**src/rtl/softmax_shift_pkg.sv**
```systemverilog
// Shared types and constants for the softmax shift sequencer.
// Latency: n/a (declarations only).
// Backpressure: n/a.
package softmax_shift_pkg;

  localparam int DATA_W_DEF  = 8;
  localparam int VEC_LEN_DEF = 4;
  localparam int SHIFT_W_DEF = 3;

  typedef enum logic [1:0] {
    IDLE = 2'd0,
    RUN  = 2'd1,
    DONE = 2'd2
  } state_t;

  // Bit offset of element idx inside a packed vector of data_w-wide elements.
  function automatic int elem_lsb(input int idx, input int data_w);
    return idx * data_w;
  endfunction

endpackage

```
**src/rtl/softmax_shift_lane.sv**
```systemverilog
// Single-element power-of-two shifter: arithmetic right, logical left; optional
// left-overflow saturation when SOFTMAX_SHIFT_SAT_EN is defined.
// Latency: purely combinational. Backpressure: none (no state).
module softmax_shift_lane
  import softmax_shift_pkg::*;
#(
  parameter int DATA_W  = DATA_W_DEF,
  parameter int SHIFT_W = SHIFT_W_DEF
) (
  input  logic [DATA_W-1:0]  din,
  input  logic [SHIFT_W-1:0] shamt,
  input  logic               dir,
`ifdef SOFTMAX_SHIFT_SAT_EN
  output logic               ovf,
`endif
  output logic [DATA_W-1:0]  dout
);

  logic [DATA_W-1:0] right_v;

`ifdef SOFTMAX_SHIFT_SAT_EN
  // Wide enough to hold the exact product din * 2^shamt for any shamt.
  localparam int EXT_W = DATA_W + (1 << SHIFT_W);

  logic [EXT_W-1:0] ext;
  logic [EXT_W-1:0] ext_sh;
  logic             fits;

  // Exact left product, representability test and saturation select.
  always_comb begin
    ext     = {{(EXT_W-DATA_W){din[DATA_W-1]}}, din};
    ext_sh  = ext << shamt;
    // Representable iff everything from the result sign bit upward is one copy of the sign.
    fits    = (&ext_sh[EXT_W-1:DATA_W-1]) | ~(|ext_sh[EXT_W-1:DATA_W-1]);
    right_v = DATA_W'($signed(din) >>> shamt);
    ovf     = ~dir & ~fits;
    if (dir) begin
      dout = right_v;
    end else if (!fits) begin
      dout = din[DATA_W-1] ? {1'b1, {(DATA_W-1){1'b0}}} : {1'b0, {(DATA_W-1){1'b1}}};
    end else begin
      dout = ext_sh[DATA_W-1:0];
    end
  end
`else
  // Plain shift; left overflow simply drops the high bits.
  always_comb begin
    right_v = DATA_W'($signed(din) >>> shamt);
    dout    = dir ? right_v : (din << shamt);
  end
`endif

endmodule

```
**src/rtl/softmax_shift_sequencer.sv**
```systemverilog
// Walks one shared shift lane across a captured vector, one element per cycle (SOFTMAX_SHIFT_SAT_EN adds saturation + out_sat).
// Latency: out_valid high VEC_LEN edges after acceptance; one vector per VEC_LEN+2 cycles.
// Backpressure: single vector in flight; in_ready only in IDLE, result held in DONE until out_ready.
module softmax_shift_sequencer
  import softmax_shift_pkg::*;
#(
  parameter int DATA_W  = DATA_W_DEF,
  parameter int VEC_LEN = VEC_LEN_DEF,
  parameter int SHIFT_W = SHIFT_W_DEF
) (
  input  logic                      clk,
  input  logic                      rst_n,
  input  logic                      flush,
  input  logic                      in_valid,
  output logic                      in_ready,
  input  logic [VEC_LEN*DATA_W-1:0] in_data,
  input  logic [SHIFT_W-1:0]        in_shamt,
  input  logic                      in_dir,
  output logic                      out_valid,
  input  logic                      out_ready,
`ifdef SOFTMAX_SHIFT_SAT_EN
  output logic                      out_sat,
`endif
  output logic [VEC_LEN*DATA_W-1:0] out_data,
  output logic                      busy
);

  localparam int IDX_W = $clog2(VEC_LEN);

  state_t                    state;
  state_t                    state_nxt;
  logic [IDX_W-1:0]          idx;
  logic [VEC_LEN*DATA_W-1:0] src;
  logic [VEC_LEN*DATA_W-1:0] dst;
  logic [SHIFT_W-1:0]        shamt_q;
  logic                      dir_q;
  logic                      out_valid_q;
  logic                      accept;
  logic                      last;
  logic [DATA_W-1:0]         lane_din;
  logic [DATA_W-1:0]         lane_dout;
`ifdef SOFTMAX_SHIFT_SAT_EN
  logic                      lane_ovf;
  logic                      sat_q;
`endif

  assign lane_din  = src[elem_lsb(int'(idx), DATA_W) +: DATA_W];
  assign out_data  = dst;
  assign out_valid = out_valid_q;
  assign busy      = (state != IDLE);
`ifdef SOFTMAX_SHIFT_SAT_EN
  assign out_sat   = sat_q;
`endif

  softmax_shift_lane #(
    .DATA_W  (DATA_W),
    .SHIFT_W (SHIFT_W)
  ) u_lane (
    .din   (lane_din),
    .shamt (shamt_q),
    .dir   (dir_q),
`ifdef SOFTMAX_SHIFT_SAT_EN
    .ovf   (lane_ovf),
`endif
    .dout  (lane_dout)
  );

  // State register.
  always_ff @(posedge clk) begin
    if (!rst_n) begin
      state <= IDLE;
    end else begin
      state <= state_nxt;
    end
  end

  // Next-state and handshake decode; flush overrides every transition.
  always_comb begin
    state_nxt = state;
    in_ready  = 1'b0;
    accept    = 1'b0;
    last      = (idx == IDX_W'(VEC_LEN-1));
    case (state)
      IDLE: begin
        in_ready = ~flush;
        if (in_valid && !flush) begin
          accept    = 1'b1;
          state_nxt = RUN;
        end
      end
      RUN: begin
        if (last) begin
          state_nxt = DONE;
        end
      end
      DONE: begin
        if (out_ready) begin
          state_nxt = IDLE;
        end
      end
      default: state_nxt = IDLE;
    endcase
    if (flush) begin
      state_nxt = IDLE;
    end
  end

  // Capture, per-element write-back and output valid; flush leaves src/dst stale.
  always_ff @(posedge clk) begin
    if (!rst_n) begin
      idx         <= '0;
      src         <= '0;
      dst         <= '0;
      shamt_q     <= '0;
      dir_q       <= 1'b0;
      out_valid_q <= 1'b0;
`ifdef SOFTMAX_SHIFT_SAT_EN
      sat_q       <= 1'b0;
`endif
    end else if (flush) begin
      idx         <= '0;
      out_valid_q <= 1'b0;
`ifdef SOFTMAX_SHIFT_SAT_EN
      sat_q       <= 1'b0;
`endif
    end else begin
      if (accept) begin
        src     <= in_data;
        shamt_q <= in_shamt;
        dir_q   <= in_dir;
        idx     <= '0;
`ifdef SOFTMAX_SHIFT_SAT_EN
        sat_q   <= 1'b0;
`endif
      end
      if (state == RUN) begin
        dst[elem_lsb(int'(idx), DATA_W) +: DATA_W] <= lane_dout;
`ifdef SOFTMAX_SHIFT_SAT_EN
        sat_q <= sat_q | lane_ovf;
`endif
        if (last) begin
          idx         <= '0;
          out_valid_q <= 1'b1;
        end else begin
          idx <= idx + IDX_W'(1);
        end
      end
      if (state == DONE && out_ready) begin
        out_valid_q <= 1'b0;
`ifdef SOFTMAX_SHIFT_SAT_EN
        sat_q       <= 1'b0;
`endif
      end
    end
  end

endmodule
```
**config.mk**
```make
export PLATFORM = asap7
export DESIGN_NAME = softmax_shift_sequencer
export DESIGN_NICKNAME = d
export VERILOG_FILES = /design/src/rtl/softmax_shift_pkg.sv /design/src/rtl/softmax_shift_lane.sv /design/src/rtl/softmax_shift_sequencer.sv
export SDC_FILE = /design/constraint.sdc
export NUM_CORES = 1
export LEC_CHECK = 0
export BUFFER_PORTS_ARGS = -buffer_cell BUFx4_ASAP7_75t_R
export CORE_MARGIN = 1
export CORE_UTILIZATION = 41
export CORNER = TC
export DETAILED_ROUTE_END_ITERATION = 12
export GPL_TIMING_DRIVEN = 0
export HOLD_SLACK_MARGIN = 15.0
export MAX_ROUTING_LAYER = M5
export PLACE_DENSITY = 0.73
export RECOVER_POWER = 100
export SKIP_LAST_GASP = 1
export SLEW_MARGIN = 10
export SYNTH_ARGS = -nofsm -noshare
export SYNTH_HDL_FRONTEND = slang
export SYNTH_HIERARCHICAL = 1
export SYNTH_MINIMUM_KEEP_SIZE = 0
export SYNTH_SLANG_ARGS = --single-unit
```
**constraint.sdc**
```tcl
# times in ps, capacitances in fF
create_clock -name clk -period 1118 [get_ports clk]
set_input_delay 55.9 -clock clk [delete_from_list [all_inputs] [get_ports clk]]
set_output_delay 55.9 -clock clk [all_outputs]
set_load 1 [all_outputs]
```
==> Yosys cells after proc, flatten, opt, wreduce, memory -nomap -nowiden <==
Cells that the tools add are included.
{ "classes": {"n_addsub": 2, "eq_ne": 6, "shift": 5, "muxes": 12, "bitwise_logic": 2, "n_reduce_logical": 12} }
{ "op_table": {"columns": ["cell", "n"], "rows": [
  ["$neg A5 Y33", 1],
  ["$shift A8 B33 Y32 const A", 1],
  ["$shiftx A8 B33 Y32", 1],
  ["$bwmux W32", 1],
  ["$shiftx A32 B6 Y8", 1],
  ["$mux W2", 6],
  ["$mux W8", 1],
  ["$shl A8 B3 Y8", 1],
  ["$sshr A8 B3 Y8", 1],
  ["$ne A2 B2 Y1 const B", 3],
  ["$pmux W2 S3", 1],
  ["$reduce_and A2 Y1", 3],
  ["$eq A2 B2 Y1 const B", 2],
  ["$reduce_bool A2 Y1", 2],
  ["$mux W1", 3],
  ["$reduce_and A3 Y1", 1],
  ["$reduce_or A3 Y1", 1],
  ["$add A2 B1 Y2 const B", 1],
  ["$eq A2 B1 Y1 const B", 1],
  ["$logic_and A1 B1 Y1", 2],
  ["$logic_not A2 Y1", 1],
  ["$not A1 Y1", 2],
  ["$reduce_or A2 Y1", 1],
  ["$logic_not A1 Y1", 1]
]} }
{ "totals": {"regBits": 73, "inputBits": 41, "output_inout_bits": 35} }

==> Longest topological paths before layout <==
Gate-level depths: netlist of run 1.
{ "logic_depth": {"ltp_word": 6, "ltp_mapped": 12} }

==> Hierarchy <==
Netlist of run 1, hierarchy kept.
{ "modules_own_cells": {"columns": ["module", "n_inst", "cells_per_inst", "area_each_um2", "seq_area_each_um2"], "rows": [
  ["softmax_shift_sequencer", 1, 366, 46.743, 21.287],
  ["softmax_shift_lane", 1, 86, 8.602, 0.000]
]} }

==> Worst setup path before layout of run 1 <==
Ideal clock, no wire load.
{ "synth_path": {"kind": "register to register", "from": "register idx[1]", "to": "register dst[1], in the netlist out_data[1]", "setup_time_ps": 6.0, "arrival_ps": 364.2, "required_time_ps": 1112.0, "slack_ps": 747.8, "path_stages_with_launch": 12, "n_path_buf": 2, "period_less_slack_ps": 370.2, "path_cell_list": "DFFHQNx1 -> BUFx2 -> BUFx2 -> NAND2x1 -> OA211x2 -> AO21x1 -> OR2x2 -> OA211x2 -> OR4x1 -> OA211x2 -> AND2x2 -> AO21x1"} }
{ "synth_between": {"elab_chain_len": 5} }
{ "synth_rtl": {"columns": ["item", "line", "text"], "rows": [
  ["start, declared", "softmax_shift_sequencer.sv:32", "logic [IDX_W-1:0] idx;"],
  ["start signal, assigned", "softmax_shift_sequencer.sv:145", "idx <= idx + IDX_W'(1);"],
  ["$shiftx A32 B6 Y8 (*)", "softmax_shift_sequencer.sv:47", "assign lane_din = src[elem_lsb(int'(idx), DATA_W) +: DATA_W];"],
  ["named net lane_din[3]", "softmax_shift_sequencer.sv:40", "logic [DATA_W-1:0] lane_din;"],
  ["$shl A8 B3 Y8 or $sshr A8 B3 Y8 (tied branches)", "softmax_shift_lane.sv:49, softmax_shift_lane.sv:48", null],
  ["$mux W8 (*)", "softmax_shift_lane.sv:49", "dout = dir ? right_v : (din << shamt);"],
  ["named net lane_dout[1]", "softmax_shift_sequencer.sv:41", "logic [DATA_W-1:0] lane_dout;"],
  ["$shiftx A8 B33 Y32 (*)", "softmax_shift_sequencer.sv:137", "dst[elem_lsb(int'(idx), DATA_W) +: DATA_W] <= lane_dout;"],
  ["$bwmux W32 (*)", "softmax_shift_sequencer.sv:137", null],
  ["end signal, assigned by index", "softmax_shift_sequencer.sv:137", null],
  ["end, declared", "softmax_shift_sequencer.sv:34", "logic [VEC_LEN*DATA_W-1:0] dst;"]
]} }
Mark *: on every way through the listed nets, which the timed path passes. The rest lies on a longest branch.
A chain may end at the register's enable or synchronous reset.

==> Worst setup path in the final report of run 1 <==
{ "layout_path": {"from": "register idx[1]", "to": "register dst[25], in the netlist out_data[25]"} }
Same word-level chain as after synthesis.

==> flow_summary.json, run 1 <==
{
  "initial_utilization_pct": 42.2,
  "fmax_mhz": 2440,
  "grt_pass1_vias": 3978,
  "cts_hold_buf": 0,
  "multi_input_area_sq_um": 28.2,
  "ir_drop_mv": 0.937,
  "p_sw_share_pct": 25.0,
  "synth_top_cells_by_area": "DFFHQNx1 38%, OA211x2 11%, AO21x1 8.1%, NAND2x1 6.5%, AND3x1 5.4%",
  "fin_worst_skew_ps": 4.14,
  "synthTopCellsByCount": "73 x DFFHQNx1, 56 x INVx1, 51 x AO21x1, 51 x OA211x2, 41 x NAND2x1",
  "cts_resized": 0,
  "cpMostUsedCell": "AO21x1",
  "cts_tree": "built",
  "synth.distinct_cells": 34,
  "post-route-period-util_pct": 36.6,
  "design.die.area_sq_um": 185,
  "cap_violations": 0,
  "p_seq_share_pct": 45.8,
  "fill_cells": 722,
  "final_cells": 626,
  "num_vias": 4215,
  "tightestPinTransition_ps": 64.6,
  "crit_chain": "BUFx2 > BUFx2 > NAND2x1 > OA211x2 > AO21x1 > NOR2x1 > AO21x1 > NOR3x1 > OR4x1 > OA211x2 > AND2x2 > AO21x1",
  "synthToLayoutAreaGrowth_pct": 21.4,
  "place_hpwl_microns": 920,
  "worstHoldPathCells": 2,
  "setup.worst_path.start_class": "flop",
  "h-tree-depth": 3,
  "final_util_pct": 51.3,
  "internal_power_mw": 0.134,
  "crit_type": "reg2reg",
  "p_total_mw": 0.179,
  "vias_per_cell": 6.73,
  "place_ws_ps": 724,
  "combPwrFrac_pct": 16.7,
  "dr.pass1.iters": 4,
  "crit_buf_inv": 2,
  "grt_pass1_wl_mm": 1.89,
  "crit_required_ps": 1179,
  "grt_overflow_total": 0,
  "numClockSinks": 73,
  "grt_usage_pct": 10.5,
  "hold-path-endpoint": "state[1]",
  "synthesis.area_sq_um": 55.3,
  "routed_wl_mm": 1.17,
  "dr.max_layer_used": "M5",
  "postSynthAreaPerCell_sq_um": 0.122,
  "antenna_left": 0,
  "die_w_microns": 13.6,
  "wl_m4_microns": 113,
  "status": "complete, no violations",
  "num_antenna_cells": 0,
  "gp_congestion": 0.614,
  "yosys.area.top_type": "DFFHQNx1",
  "dpl-instance-area_sq_um": 65.3,
  "placed_cells": 610,
  "core_sq_um": 131,
  "endpoint_kind": "flop",
  "drive_above_1_share_pct": 43.2,
  "r2r_start": "idx[1]",
  "hp-start": "rst_n",
  "rrSetupSlack_ps": 709,
  "power_density_nw_per_um2": 2660,
  "power_frac_clock_pct": 37.4,
  "pin_count": 76,
  "area.sequential_sq_um": 21.3,
  "r2r_cells": 12,
  "numCtsBuffers": 9,
  "route.m3.wl_microns": 538,
  "slew_headroom_pct": 79.8,
  "worstReg2RegEnd": "out_data[25]",
  "drv_slew": 0,
  "hold_viol_final": 0,
  "syn-num-nets": 493,
  "crit_fanout": 10,
  "die_h_microns": 13.6,
  "routedWlPerCell_microns": 1.87,
  "async_flop_share_pct": 0,
  "synth_top_area_share_pct": 38.5,
  "cp_slowest_cell": "DFFHQNx1",
  "critPathMaxStageDelay_ps": 53,
  "num_rows": 42,
  "cp_top_family": "compound AO/OA/AOI/OAI gates",
  "cts_root_buf": "BUFx4",
  "ys.flop_type": "DFFHQNx1",
  "port_buffers": 74,
  "drcViolationCount": 0,
  "grt_max_degree": 14,
  "finalInstanceArea_sq_um": 67.2,
  "yosysMostFrequentCell": "DFFHQNx1",
  "rsz0062_at_grt": "no",
  "num-nets-final": 578,
  "fin_setup_tns_ps": 0,
  "wl_m2_microns": 484,
  "setup_slack_ps": 709,
  "power_switching_mw": 0.0448,
  "drt-initial-drc-count": 84,
  "p_leak_nw": 68.9,
  "clockBufferDepth": 2,
  "ys_seq_elements": 73,
  "hold_class": "in2reg",
  "cts.clk_slew.worst_paths_ps": 25,
  "insertion_delay_ps": 65,
  "ys_seq_area_share_pct": 38.5,
  "syn_inst": 452,
  "min_period_ps": 409,
  "yosys_warnings": 33,
  "worst-endpoint-arrival_ps": 470,
  "holdWs_ps": 23.2,
  "cts_setup_buffers": 0,
  "setup_violations": 0
}
==> final cells by class <==
cell class / instances / share of cell area [%]
multi-input cells: 287 / 42.0
flip-flops and latches: 73 / 31.7
repair buffers: 74 / 11.2
plain buffers: 33 / 4.10
inverters: 59 / 3.90
well taps: 84 / 3.64
clock buffers: 12 / 2.97
clock inverters: 4 / 0.477
==> state kept, by name (all words and copies together) (netlist names) <==
register / count
out_valid: 1
src: 32
shamt_q: 3
idx: 2
state: 2
out_data: 32
dir_q: 1
==> power groups by stage <==
| stage | logic, mW | clock network, mW | registers (mW) |
|---|---|---|---|
| 6_report | 0.0300 | 0.0670 | 0.0821 |
| 5_1_grt | 0.0314 | 0.0696 | 0.0822 |
| 4_1_cts | 0.0304 | 0.0671 | 0.0821 |
| 3_5_place_dp | 0.0303 | 0 | 0.0854 |
| 3_3_place_gp | 0.0301 | 0 | 0.0854 |
| 2_1_floorplan | 0.0235 | 0 | 0.0852 |
==> cells by family after synthesis <==
| family | count (synthesis) | share of synthesized area, % |
|---|---|---|
| compound gates | 142 | 27.4 |
| xor+xnor | 1 | 0.290 |
| buf+inv | 92 | 10.4 |
| flops | 73 | 38.5 |
| simple gates | 144 | 23.5 |
==> routing by layer <==
layer / vias to the layer above / track usage, %
M1: 1714 / -
M2: 2201 / 18.6
M3: 264 / 15.4
M4: 36 / 3.15
M5: 0 / 2.45
M6: 0 / -
M7: - / -
==> cell usage in the layout (no fill, tap or decap), drive strengths merged, types with 2 or more instances in the layout <==
master    n
AND5      2
AND3     34
NAND2    42
OA211    51
NOR2      7
AO221     4
AO32      2
OR5       2
OR4       3
OR3       9
BUF     119
OAI21    10
AOI21     5
AOI211    2
INV      63
AO21     53
AND2     19
DFFHQN   73
AND4      3
OA21     13
OR2      22
==> worst max path at each step <==
stage,startpoint,endpoint,slack [ps],cells after the start
2_1_floorplan,idx[1],out_data[1],748,11
5_1_grt,idx[1],out_data[25],695,12
6_report,idx[1],out_data[25],709,12
3_3_place_gp,idx[1],out_data[17],727,11
4_1_cts,idx[1],out_data[17],719,12
3_5_place_dp,idx[1],out_data[17],724,12
Note: power is estimated with default switching activity, not from simulation.
==> run 2: changes to the inputs <==
Settings changed: ABC_AREA set to 1, PLACE_DENSITY 0.73 to 0.72.
Clock period 1118 ps to 390 ps, I/O delays scaled along.
==> flow_summary.json, run 2 <==
{
  "num_rows": 48,
  "holdWs_ps": 15.6,
  "r2r_start": "idx[0]",
  "die_h_microns": 15.2,
  "worstReg2RegEnd": "out_data[31]",
  "cts.clk_slew.worst_paths_ps": 23,
  "crit_buf_inv": 4,
  "grt_pass1_vias": 4983,
  "dr.max_layer_used": "M5",
  "ys.flop_type": "DFFHQNx1",
  "grt_usage_pct": 9.84,
  "cap_violations": 0,
  "setup.worst_path.start_class": "flop",
  "design.die.area_sq_um": 231,
  "pin_count": 76,
  "hold-path-endpoint": "idx[1]",
  "synthesis.area_sq_um": 71.6,
  "gp_congestion": 0.622,
  "final_common_cell": "BUFx2",
  "synthToLayoutAreaGrowth_pct": 25.1,
  "ir_drop_mv": 1.70,
  "wl_m2_microns": 540,
  "place_ws_ps": 18.3,
  "worstHoldPathCells": 6,
  "numClockSinks": 73,
  "crit_fanout": 10,
  "port_buffers": 75,
  "rrSetupSlack_ps": 23,
  "hp-start": "in_valid",
  "cp_top_family": "simple AND/OR/NAND/NOR gates",
  "yosys_warnings": 33,
  "p_leak_nw": 86.6,
  "tightestPinTransition_ps": 105,
  "synthTopCellsByCount": "96 x OAI21x1, 73 x DFFHQNx1, 69 x INVx1",
  "min_period_ps": 367,
  "crit_chain": "BUFx6f > NOR2x2 > BUFx4f > AOI22x1 > OAI21x1 > INVx1 > NOR2x1 > NOR2x1 > NOR2x1 > NOR2x1 > OAI21x1 > BUFx2 > NAND3x1 > AOI21x1",
  "fmax_mhz": 2730,
  "clockBufferDepth": 2,
  "grt_overflow_total": 0,
  "fin_worst_skew_ps": 3.54,
  "setup_slack_ps": 23.2,
  "final_cell_mix": "105 x BUFx2, 96 x OAI21x1, 84 x BUFx4",
  "wl_m4_microns": 79,
  "grt_pass1_wl_mm": 2.27,
  "syn-num-nets": 586,
  "syn_inst": 545,
  "fin_setup_tns_ps": 0,
  "synth.distinct_cells": 27,
  "drv_slew": 0,
  "numCtsBuffers": 9,
  "vias_per_cell": 5.95,
  "rsz0062_at_grt": "no",
  "num_vias": 4869,
  "num-nets-final": 761,
  "yosysMostFrequentCell": "OAI21x1",
  "fill_cells": 843,
  "yosys.area.top_type": "DFFHQNx1",
  "num_antenna_cells": 0,
  "ys_seq_elements": 73,
  "ys_seq_area_share_pct": 29.7,
  "endpoint_kind": "flop",
  "dr.pass1.iters": 4,
  "core_sq_um": 171,
  "cp_slowest_cell": "DFFHQNx1",
  "critPathMaxStageDelay_ps": 55,
  "h-tree-depth": 3,
  "cts_root_buf": "BUFx4",
  "power_density_nw_per_um2": 5710,
  "routedWlPerCell_microns": 1.61,
  "drcViolationCount": 0,
  "routed_wl_mm": 1.32,
  "post-route-period-util_pct": 94.1,
  "setup_violations": 0,
  "slew_headroom_pct": 67.3,
  "hold_viol_final": 0,
  "grt_max_degree": 12,
  "drive_above_1_share_pct": 46.2,
  "route.m3.wl_microns": 671,
  "postSynthAreaPerCell_sq_um": 0.131,
  "crit_cells": 14,
  "worst-endpoint-arrival_ps": 416,
  "r2r_cells": 14,
  "antenna_left": 0,
  "initial_utilization_pct": 41.9,
  "insertion_delay_ps": 63,
  "place_hpwl_mm": 1.05,
  "die_w_microns": 15.2,
  "synth_top_area_share_pct": 29.7,
  "crit_type": "reg2reg",
  "drt-initial-drc-count": 43,
  "async_flop_share_pct": 0,
  "synth_top_cells_by_area": "DFFHQNx1 30%, OAI21x1 16%, AOI21x1 8.3%, NOR2x2 7.9%, NAND3x1 7.6%",
  "cts_tree": "built",
  "hold_class": "in2reg",
  "status": "complete, no violations",
  "crit_required_ps": 439,
  "cpMostUsedCell": "NOR2x1"
}
==> run 2: cell count changes after synthesis, moves of 34 or more <==
| cell | delta |
|---|---|
| NOR2x2 | +39 |
| OA211x2 | -51 |
| NAND3x1 | +34 |
| AOI21x1 | +46 |
| AO21x1 | -45 |
| OAI21x1 | +86 |
==> run 2: how the worst max path moves through the flow <==
stage / start / slack (ps) / to
floorplan: idx[0] / 47 / out_data[15]
global placement: idx[0] / 19 / out_data[31]
detailed placement: idx[0] / 18 / out_data[27]
CTS: idx[0] / 14 / out_data[27]
global route: idx[0] / 6 / out_data[23]
finish: idx[0] / 23 / out_data[31]
==> run 2: report_power, final <==
part	leakage (nW)	switching, mW	internal [mW]
registers	16.2	0.00427	0.231
logic	68.8	0.0773	0.0663
clock network	1.62	0.0768	0.0560
==> run 2: layout make-up <==
type,count,area [sq um],share of cell area [%]
clock inverters,2,0.175,0.195
repair buffers,164,14.2,15.8
multi-input cells,350,40.9,45.6
flip-flops and latches,73,21.3,23.8
well taps,96,2.80,3.13
clock buffers,12,1.22,1.37
plain buffers,43,5.37,5.99
inverters,79,3.67,4.10
==> run 2: metal layers <==
| metal | GRT usage (%) | up-vias |
|---|---|---|
| M3 | 15.7 | 165 |
| M6 | - | 0 |
| M5 | 1.89 | 0 |
| M7 | - | - |
| M2 | 16.8 | 2580 |
| M1 | - | 2089 |
| M4 | 2.16 | 35 |
==> run 2: metrics by stage <==
stage	std cells	total power, mW	util [%]	cell area [sq um]
2_1_floorplan	545	0.351	-	71.6
3_3_place_gp	716	0.374	48.0	82.0
3_5_place_dp	716	0.375	48.0	82.0
4_1_cts	813	0.515	52.4	89.5
5_1_grt	819	0.530	52.4	89.6
6_report	819	0.511	52.4	89.6
==> run 2: what timing repair did <==
action	4_1_cts	5_1_grt
resized for setup	0	1
endpoints found under the hold margin	41	5
endpoints found under the setup margin	0	5
setup buffers	0	1
hold buffers	83	5
==> run 2: kinds of logic after synthesis <==
family                 synth area share (%)
AOI/OAI and AO/OA                      27.9
buffers and inverters                  13.0
DFF                                    29.7
and+or+nand+nor                        29.4
==> run 2: tightest hold or removal path, stage by stage <==
cell and delay [ps]:
BUFx4 19, INVx1 7, NOR2x1 13, OAI21x1 13, NAND2x1 12, AOI21x1 9
==> run 3: changes to the inputs <==
Settings changed: CELL_PAD_IN_SITES_DETAIL_PLACEMENT set to 1, CELL_PAD_IN_SITES_GLOBAL_PLACEMENT set to 1, PLACE_DENSITY 0.72 to 0.84.
==> flow_summary.json, run 3 (same netlist as run 2, synthesis figures left out) <==
{
  "min_period_ps": 375,
  "cap_violations": 0,
  "numClockSinks": 73,
  "place_hpwl_mm": 1.15,
  "gp_congestion": 0.620,
  "setup.worst_path.start_class": "flop",
  "routed_wl_mm": 1.63,
  "post-route-period-util_pct": 96.0,
  "pin_count": 76,
  "p_sw_share_pct": 29.6,
  "fin_setup_tns_ps": 0,
  "cts.clk_slew.worst_paths_ps": 28,
  "fill_cells": 1214,
  "insertion_delay_ps": 65,
  "crit_type": "reg2reg",
  "setup_violations": 0,
  "power_switching_mw": 0.173,
  "num_vias": 5121,
  "grt_max_degree": 14,
  "ir_drop_mv": 2.03,
  "tightestPinTransition_ps": 109,
  "hold_class": "in2reg",
  "drcViolationCount": 0,
  "cts_resized": 0,
  "setup_slack_ps": 15.5,
  "holdWs_ps": 17.9,
  "status": "complete, no violations",
  "finalInstanceArea_sq_um": 91.5,
  "fin_worst_skew_ps": 4.57,
  "slew_headroom_pct": 66.0,
  "wl_m4_microns": 80,
  "dpl-instance-area_sq_um": 82.0,
  "drive_above_1_share_pct": 47.2,
  "routedWlPerCell_microns": 1.96,
  "final_cell_mix": "114 x BUFx2, 96 x OAI21x1, 84 x BUFx4",
  "die_w_microns": 15.2,
  "grt_pass1_vias": 5340,
  "numCtsBuffers": 9,
  "cp_slowest_cell": "DFFHQNx1",
  "p_seq_share_pct": 40.2,
  "initial_utilization_pct": 41.9,
  "dr.pass1.iters": 3,
  "grt_usage_pct": 11.7,
  "endpoint_kind": "flop",
  "internal_power_mw": 0.411,
  "final_common_cell": "BUFx2",
  "final_util_pct": 53.6,
  "die_h_microns": 15.2,
  "power_density_nw_per_um2": 6390,
  "p_total_mw": 0.584,
  "fmax_mhz": 2670,
  "power_frac_clock_pct": 34.5,
  "synthToLayoutAreaGrowth_pct": 27.8,
  "vias_per_cell": 6.16,
  "port_buffers": 75,
  "grt_pass1_wl_mm": 2.63,
  "core_sq_um": 171,
  "place_ws_ps": 17.5,
  "cp_top_family": "simple AND/OR/NAND/NOR gates",
  "antenna_left": 0,
  "combPwrFrac_pct": 25.3,
  "route.m3.wl_microns": 905,
  "critPathMaxStageDelay_ps": 56,
  "clockBufferDepth": 2,
  "h-tree-depth": 3,
  "placed_cells": 716,
  "cpMostUsedCell": "NOR2x1",
  "drt-initial-drc-count": 62,
  "crit_chain": "BUFx6f > NOR2x2 > BUFx3 > AOI22x1 > OAI21x1 > INVx1 > NOR2x1 > NOR2x1 > NOR2x1 > NOR2x1 > OAI21x1 > BUFx2 > NAND3x1 > AOI21x1",
  "design.die.area_sq_um": 231,
  "hold_viol_final": 0,
  "dr.max_layer_used": "M5",
  "num_antenna_cells": 0,
  "wl_m2_microns": 600,
  "p_leak_nw": 89.0,
  "drv_slew": 0,
  "final_cells": 831,
  "crit_fanout": 10,
  "num_rows": 48,
  "grt_overflow_total": 0,
  "rsz0062_at_grt": "no",
  "crit_required_ps": 441,
  "cts_root_buf": "BUFx4",
  "num-nets-final": 771,
  "crit_buf_inv": 4,
  "cts_tree": "built",
  "worst-endpoint-arrival_ps": 425
}
[run 3: layout make-up]
class	instances	area, sq um	share of cell area, %
buffer	43	5.34	5.83
clock buffer	14	2.17	2.37
clock inverter	2	0.423	0.462
inverter	79	3.67	4.02
multi-input combinational	350	40.9	44.7
sequential	73	21.3	23.3
tap	96	2.80	3.06
timing repair buffer	174	14.9	16.3
[run 3: final timing paths]
check,start,to,slack (ps),cells after the start
max,idx[1],out_data[31],15,14
min,in_data[5],src[5],18,5
max reg2reg,idx[1],out_data[31],15,14
min reg2reg,out_valid,out_valid,55,1
[run 3: worst reg2reg max path, delay by kind of cell, from the launching register on]
family | cells | stage delay (ps)
AOI/OAI and AO/OA | 4 | 66
buffers and inverters | 4 | 116
DFF | 1 | 56
and+or+nand+nor | 6 | 121
[run 3: layer usage]
metal	track usage, %	up-vias
M6	-	0
M7	-	-
M5	2.11	0
M1	-	2111
M4	2.40	40
M2	17.9	2807
M3	20.8	163
[run 3: timing repair]
item                       CTS  global route
setup buffers                0             1
hold buffers                88            10
setup endpoints to repair    0             4
hold endpoints to repair    42            10
[run 3: power groups by stage]
stage | sequential, mW | clock (mW) | combinational (mW)
CTS | 0.235 | 0.202 | 0.147
finish | 0.235 | 0.201 | 0.148
floorplan | 0.244 | 0 | 0.107
detailed placement | 0.244 | 0 | 0.131
global placement | 0.244 | 0 | 0.130
global route | 0.236 | 0.211 | 0.154
